--- config.mk ---
export PLATFORM = asap7
export DESIGN_NAME = aes_subbytes_iter
export DESIGN_NICKNAME = d
export VERILOG_FILES = /design/src/rtl/aes_subbytes_iter.sv
export SDC_FILE = /design/constraint.sdc
export NUM_CORES = 2
export LEC_CHECK = 0
export BUFFER_PORTS_ARGS = -buffer_cell BUFx2_ASAP7_75t_R
export CAP_MARGIN = 20
export CORE_AREA = 1.5 1.5 15.2 15.4
export CORNER = BC
export DETAILED_ROUTE_END_ITERATION = 10
export DIE_AREA = 0 0 16.7 16.9
export GPL_ROUTABILITY_DRIVEN = 0
export PLACE_DENSITY = 0.76
export SLEW_MARGIN = 5
export SYNTH_ARGS = -nofsm -noshare
export SYNTH_HDL_FRONTEND = slang
export SYNTH_HIERARCHICAL = 1
export SYNTH_MINIMUM_KEEP_SIZE = 0
export SYNTH_SLANG_ARGS = --single-unit
--- constraint.sdc ---
# times in ps, capacitances in fF
create_clock -name CLK -period 170 [get_ports CLK]
set_clock_uncertainty 10 [all_clocks]
set_input_delay 8.5 -clock CLK [delete_from_list [all_inputs] [get_ports CLK]]
set_output_delay 8.5 -clock CLK [all_outputs]
set_load 1 [all_outputs]
--- src/rtl/aes_subbytes_iter.sv ---
// aes_subbytes_iter: iterative AES SubBytes / InvSubBytes engine.
// Each SUB cycle substitutes LANES bytes of the 16-byte state, so a block
// takes 16/LANES cycles from accept to result.
//
// Ports:
//   CLK, RST      clock, synchronous active-high reset
//   in_valid      input block offered
//   in_ready      block can be accepted this cycle (combinational)
//   in_state      128-bit AES state, byte i = in_state[127-8i -: 8], i = 4*col+row
//   in_encrypt    1 = forward S-box, 0 = inverse S-box (sampled on accept)
//   out_valid     out_state holds a finished result
//   out_ready     consumer takes the result
//   out_state     registered result, same byte order as in_state
//   busy          high while the FSM is in SUB
//
// Optional feature: define SUBBYTES_SHIFTROWS_EN to fold ShiftRows
// (encrypt) / InvShiftRows (decrypt) into the result with no added latency.

// Combined forward/inverse S-box: shared GF(2^8) inverter (x^254) with the
// affine transform after it (forward) or its inverse before it (inverse).
module bsbox (
    input  logic [7:0] din,
    input  logic       encrypt,
    output logic [7:0] dout
);

    function automatic logic [7:0] gf_mul(input logic [7:0] a, input logic [7:0] b);
        logic [7:0] p;
        logic [7:0] aa;
        p  = 8'h00;
        aa = a;
        for (int i = 0; i < 8; i++) begin
            if (b[i]) p = p ^ aa;
            aa = {aa[6:0], 1'b0} ^ (aa[7] ? 8'h1b : 8'h00);
        end
        return p;
    endfunction

    function automatic logic [7:0] rotl(input logic [7:0] x, input int n);
        logic [7:0] y;
        y = x;
        for (int i = 0; i < n; i++) y = {y[6:0], y[7]};
        return y;
    endfunction

    function automatic logic [7:0] fwd_affine(input logic [7:0] b);
        return b ^ rotl(b, 1) ^ rotl(b, 2) ^ rotl(b, 3) ^ rotl(b, 4) ^ 8'h63;
    endfunction

    function automatic logic [7:0] inv_affine(input logic [7:0] s);
        return rotl(s, 1) ^ rotl(s, 3) ^ rotl(s, 6) ^ 8'h05;
    endfunction

    logic [7:0] inv_in;
    logic [7:0] x2, x3, x6, x12, x14, x15, x240, inv;

    // x^254 = x^-1 in GF(2^8); maps 0 to 0 as AES requires
    always_comb begin
        inv_in = encrypt ? din : inv_affine(din);
        x2     = gf_mul(inv_in, inv_in);
        x3     = gf_mul(x2, inv_in);
        x6     = gf_mul(x3, x3);
        x12    = gf_mul(x6, x6);
        x14    = gf_mul(x12, x2);
        x15    = gf_mul(x12, x3);
        x240   = gf_mul(x15, x15);
        x240   = gf_mul(x240, x240);
        x240   = gf_mul(x240, x240);
        x240   = gf_mul(x240, x240);
        inv    = gf_mul(x240, x14);
        dout   = encrypt ? fwd_affine(inv) : inv;
    end

endmodule

module aes_subbytes_iter #(
    parameter int unsigned LANES = 4
) (
    input  logic         CLK,
    input  logic         RST,
    input  logic         in_valid,
    output logic         in_ready,
    input  logic [127:0] in_state,
    input  logic         in_encrypt,
    output logic         out_valid,
    input  logic         out_ready,
    output logic [127:0] out_state,
    output logic         busy
);

    localparam int unsigned NBYTES   = 16;
    localparam int unsigned STEPS    = NBYTES / LANES;
    localparam logic [3:0]  CTR_LAST = 4'(STEPS - 1);

    if (!(LANES == 1 || LANES == 2 || LANES == 4 || LANES == 16)) begin : g_bad_lanes
        $error("aes_subbytes_iter: LANES must be 1, 2, 4 or 16");
    end

    typedef enum logic [1:0] {IDLE, SUB, DONE} state_t;

    state_t       state, state_next;
    logic [3:0]   ctr, ctr_next;
    logic [7:0]   work      [NBYTES];
    logic [7:0]   work_next [NBYTES];
    logic [7:0]   work_sub  [NBYTES];
    logic [127:0] sub_flat;
    logic         mode, mode_next;
    logic [127:0] out_state_next;
    logic         out_valid_next;
    logic         busy_next;
    logic         accept;
    logic [7:0]   sub_in  [LANES];
    logic [7:0]   sub_out [LANES];

    // ShiftRows: out(r,c)=in(r,c+r); InvShiftRows: out(r,c)=in(r,c-r), mod 4
    function automatic logic [127:0] shift_rows(input logic [127:0] x, input logic enc);
        logic [127:0] y;
        int           src;
        y = '0;
        for (int c = 0; c < 4; c++) begin
            for (int r = 0; r < 4; r++) begin
                src = enc ? (4 * ((c + r) & 3) + r) : (4 * ((c - r) & 3) + r);
                y[7'(127 - 8 * (4 * c + r)) -: 8] = x[7'(127 - 8 * src) -: 8];
            end
        end
        return y;
    endfunction

    assign in_ready = !RST && ((state == IDLE) || ((state == DONE) && out_ready));
    assign accept   = in_valid && in_ready;

    // One S-box per lane, fed from the byte group selected by ctr
    for (genvar g = 0; g < LANES; g++) begin : g_lane
        assign sub_in[g] = work[4'(int'(ctr) * int'(LANES) + g)];
        bsbox u_sbox (
            .din     (sub_in[g]),
            .encrypt (mode),
            .dout    (sub_out[g])
        );
    end

    // Working state with the current byte group substituted
    always_comb begin
        work_sub = work;
        for (int l = 0; l < int'(LANES); l++) begin
            work_sub[4'(int'(ctr) * int'(LANES) + l)] = sub_out[l];
        end
        sub_flat = '0;
        for (int i = 0; i < 16; i++) begin
            sub_flat[7'(127 - 8 * i) -: 8] = work_sub[i];
        end
    end

    // Next-state and output logic
    always_comb begin
        state_next     = state;
        ctr_next       = ctr;
        work_next      = work;
        mode_next      = mode;
        out_state_next = out_state;
        out_valid_next = out_valid;
        busy_next      = 1'b0;

        case (state)
            IDLE: ;
            SUB: begin
                work_next = work_sub;
                if (ctr == CTR_LAST) begin
                    ctr_next       = 4'd0;
                    state_next     = DONE;
                    out_valid_next = 1'b1;
`ifdef SUBBYTES_SHIFTROWS_EN
                    out_state_next = shift_rows(sub_flat, mode);
`else
                    out_state_next = sub_flat;
`endif
                end else begin
                    ctr_next = ctr + 4'd1;
                end
            end
            DONE: begin
                if (out_ready) begin
                    out_valid_next = 1'b0;
                    state_next     = IDLE;
                end
            end
            default: state_next = IDLE;
        endcase

        // Accept from IDLE, or from DONE on the same edge the result leaves
        if (accept) begin
            for (int i = 0; i < 16; i++) begin
                work_next[i] = in_state[7'(127 - 8 * i) -: 8];
            end
            mode_next  = in_encrypt;
            ctr_next   = 4'd0;
            state_next = SUB;
        end

        busy_next = (state_next == SUB);
    end

    // State register
    always_ff @(posedge CLK) begin
        if (RST) begin
            state     <= IDLE;
            ctr       <= 4'd0;
            mode      <= 1'b1;
            out_state <= '0;
            out_valid <= 1'b0;
            busy      <= 1'b0;
            for (int i = 0; i < 16; i++) work[i] <= 8'h00;
        end else begin
            state     <= state_next;
            ctr       <= ctr_next;
            mode      <= mode_next;
            out_state <= out_state_next;
            out_valid <= out_valid_next;
            busy      <= busy_next;
            work      <= work_next;
        end
    end

    // The test SUBBYTES_SHIFTROWS_EN-off build leaves shift_rows unused by design
    logic unused_sr;
    assign unused_sr = ^shift_rows(128'h0, 1'b0);

endmodule
; Word-level counts from Yosys, hierarchy flattened
; Cells that the tools add are included.
[totals]
regBits = 201
in_bits = 133
[classes]
order_cmp = 8
addsub = 4
mux = 674
eq_ne = 6
reduce_logical = 15
bitwise = 624
[op_table]
columns = operator, n
row1 = $xor 8x8->8, 612
row2 = $mux 8, 372
row3 = $mux 5, 280
row4 = $bwmux 128, 4
row5 = $mux 128, 2
row6 = $bmux 8 s4, 4
row7 = $demux 8 s4, 4
row8 = $not 4->4, 8
row9 = $ge 4x5->1 const B, 4
row10 = $lt 4x1->1 const B, 4
row11 = $add 4x1->4 const B, 2
row12 = $add 4x2->4 const B, 2
row13 = $not 2->2, 4
row14 = $logic_and 1x1->1, 7
row15 = $mux 2, 3
row16 = $pmux 2 s3, 1
row17 = $eq 2x1->1 const B, 2
row18 = $eq 4x2->1 const B, 1
row19 = $mux 4, 1
row20 = $ne 2x2->1 const B, 2
row21 = $reduce_bool 2->1, 2
row22 = $reduce_and 3->1, 1
row23 = $eq 2x2->1 const B, 1
row24 = $logic_not 2->1, 1
row25 = other kinds (6), 7

; Logic depth before layout (Yosys ltp)
[logic_depth]
ltp_word = 180
depth_mapped = 7
mapped_depth_nobuf = 4

; Worst setup path after synthesis
; No wires, ideal clock.
[synth_timing]
kind = register to register
start = register state[0]
end = register work[42] in the netlist's numbering
setup_slack_ps = -25.6
required_ps = 144.8
arrival_ps = 170.4
setup_ps = 15.2
path_buffers = 4
synth_period_minus_slack_ps = 195.6
path_stages_with_launch = 8
path_cell_list = DFFHQNx1 > BUFx6f > OA211x2 > BUFx6f > NAND2x2 > BUFx6f > BUFx6f > OA211x2
[synth_via]
elab_chain_cells = 6
[synth_lines]
columns = item, line
row1 = from (decl), 101  ; state_t state, state_next;
row2 = from (signal assigned), 214  ; state <= state_next;
row3 = $eq 2x2->1, 129  ; assign in_ready = !RST && ((state == IDLE) || ((state == DONE) && out_ready));
row4 = $logic_and 1x1->1, 129
row5 = $logic_or 1x1->1, 129
row6 = $logic_and 1x1->1, 129
row7 = $logic_and 1x1->1, 130  ; assign accept = in_valid && in_ready;
row8 = $mux 128 / $reduce_bool 2->1 (equally long branches), --
row9 = to (signal assigned), 220  ; work <= work_next;
row10 = to (decl), 103  ; logic [7:0] work [NBYTES];
; Several ways; a longest one is shown, not always the timed one. The select of a mux whose other input is x is not followed.
; A chain may end at the register's enable or synchronous reset.

; Worst setup path after layout
[layout_timing]
start = register state[0]
end = register work[24] in the netlist's numbering
; The elaborated chain is that of the path after synthesis.

==> flow_metrics.tcl <==
set metrics [dict create \
    outcome "finished with violations" \
    failed_checks "setup timing" \
    drive_above_1_share 0.5450 \
    power_frac_comb 0.123 \
    setup_viol_count_final 105 \
    num_antenna_cells 0 \
    vias 6856 \
    routed_wl_um 2210 \
    start_util 0.4276 \
    setup_ws_ps -7.889 \
    crit_arrival_ps 226 \
    min_path_type "in2reg" \
    max_freq_ghz 5.621 \
    multi_input_area_um2 29.57 \
    cts_made_buffers 17 \
    ant_nets 0 \
    final_cell_mix "398 x BUFx2, 135 x DFFHQNx1, 71 x INVx1" \
    clock_latency_ps 62 \
    slew_headroom 0.7657 \
    grt_max_degree 71 \
    critPathCaptureType "register" \
    wl_per_cell_um 1.947 \
    finalHoldViolCount 0 \
    startpoint_type "register" \
    syn-cell-area_um2 80.44 \
    ir_worst_vdd_mv 9.619 \
    cts_max_level 4 \
    period_needed_ps 177.9 \
    dr.first_iter.drc_count 138 \
    power.total_mw 3.314 \
    yosysUniqueCellTypes 22 \
    viasPerCell 6.041 \
    rows 51 \
    grt_pass1_vias 6214 \
    rsz0062_at_grt "yes" \
    p_int_mw 2.600 \
    synth.avg_cell_area_um2 0.1343 \
    clockRootBuffer "BUFx4" \
    critPathMaxFanout 12 \
    cts_tree "done" \
    synthToLayoutAreaGrowth_pct 50.93 \
    clk_pin_slew_worst_paths_ps 12 \
    synth-seq-cells 135 \
    portBuffers 134 \
    required_ps 219 \
    yosys_warnings 32 \
    synth-seq-area-share 0.4894 \
    final_common_cell "BUFx2" \
    drt_pass1_iterations 5 \
    sw_frac_of_total 0.2155 \
    criticalPathCategory "reg2reg" \
    hpwlAfterDp_um 1163 \
    die_area_um2 282.2 \
    ios 264 \
    grt.total_usage 0.08360 \
    p_sw_mw 0.7143 \
    dieHeight_um 16.90 \
    slew_viol_final 0 \
    overflow 0 \
    p_leak_nw 79.72 \
    worst_slew_pin_slew_ps 74.97 \
    maxCapViolCount 0 \
    core_um2 188.1 \
    remaining_drc_errors 0 \
    cts_sinks 135 \
    layout.nets 1154 \
    grt_first_pass_wirelength_um 3059 \
    nFillCells 761 \
    die_w_um 16.70 \
    fin_crit_sh 1.046 \
    pwr-share-seq 0.389 \
    whs_ps 3.801 \
    clock_path_buffers 2 \
    synthCells 599 \
    regArea_um2 39.37 \
    pwr-share-clk 0.488 \
    p_per_area_nw_per_um2 27300 \
]
[logic make-up (layout without fill, tap and decap cells)]
logic type / Yosys count / in the layout / share of synthesized area
AO/OA/AOI/OAI: 201 / 201 / 0.2675
buffers and inverters: 179 / 550 / 0.1485
flip-flops: 135 / 135 / 0.4894
AND/OR/NAND/NOR: 83 / 83 / 0.09407
other: 1 / 64 / 0.0005438
[through the flow]
| stage | area (µm²) | setup TNS, ps | instances | util | setup WS, ps |
|---|---|---|---|---|---|
| 2_1_floorplan | 84.16 | -1547 | 662 | - | -24.02 |
| 3_3_place_gp | 91.08 | -218.6 | 823 | 0.4842 | -4.404 |
| 3_5_place_dp | 91.08 | -357.5 | 823 | 0.4842 | -6.600 |
| 4_1_cts | 112.4 | -138.0 | 1036 | 0.5977 | -6.981 |
| 5_1_grt | 121.4 | -835.2 | 1135 | 0.6454 | -11.72 |
| 6_report | 121.4 | -335.5 | 1135 | 0.6454 | -7.889 |
[flip-flops by register name, summed over array words and instances (netlist names)]
signal,cells
out_valid,1
state,2
work,64
ctr,4
out_state,64
[synth_stat cells]
cell	n	area, µm²
OR3x1	4	0.3499
BUFx4f	1	0.1166
AND5x1	1	0.1166
BUFx3	5	0.4374
BUFx2	89	6.488
NOR2x1	3	0.2624
AOI21x1	63	7.348
OR2x2	1	0.08748
NAND2x2	1	0.1458
NAND2x1	66	5.774
AND3x1	4	0.3499
OR4x1	1	0.1021
OA21x2	2	0.2041
BUFx6f	12	1.750
OAI21x1	2	0.2333
AND5x2	1	0.2916
OA211x2	69	8.048
DFFHQNx1	135	39.37
INVx1	72	3.149
AND2x2	1	0.08748
TIELOx1	1	0.04374
AO21x1	65	5.686
[path summary, 6_finish.rpt]
kind	cells after the start	to	from	slack (ps)
max	6	work[24]$_SDFFE_PP0P_	state[0]$_SDFF_PP0_	-8
min	7	state[1]$_SDFF_PP0_	out_ready	4
max reg2reg	6	work[24]$_SDFFE_PP0P_	state[0]$_SDFF_PP0_	-8
min reg2reg	1	out_state[18]$_SDFFE_PP0P_	out_state[18]$_SDFFE_PP0P_	26
[final cells by class]
type	instances	area share
clock buffers	27	0.05308
tie cells	64	0.02306
inverters	72	0.02606
clock inverters	4	0.002882
flip-flops and latches	135	0.3242
multi-input cells	284	0.2435
well taps	102	0.02450
repair buffers	447	0.3026
[critical path: stages, from the launching register on]
cell	delay, ps
DFFHQNx1	38
OA211x2	33
NAND2x2	20
BUFx6f	20
BUFx12f	16
NAND2x1	7
OA211x2	26
[metal layers]
layer | share of wire | wire, µm | global-route usage
M2 | 0.32 | 711 | 0.1636
M3 | 0.53 | 1170 | 0.1765
M4 | 0.097 | 215 | 0.03397
M5 | 0.051 | 112 | 0.03233
M6 | 0 | 0 | 0
M7 | 0 | 0 | 0
[timing repair]
| item | in CTS | in global routing |
|---|---|---|
| pin swaps | 3 | 14 |
| setup endpoints to repair | 69 | 128 |
| cloned | 4 | 6 |
| gates resized for setup | 19 | 30 |
| hold buffers | 174 | 90 |
| setup buffers | 4 | 3 |
| endpoints found under the hold margin | 133 | 45 |
[power groups by stage]
stage	Combinational, mW	Sequential [mW]	Clock, mW
6_report	0.408	1.29	1.62
5_1_grt	0.424	1.29	1.66
4_1_cts	0.343	1.29	1.63
3_5_place_dp	0.239	1.32	0
3_3_place_gp	0.238	1.32	0
2_1_floorplan	0.226	1.32	0
No activity file was read; power rests on OpenSTA's default activity.
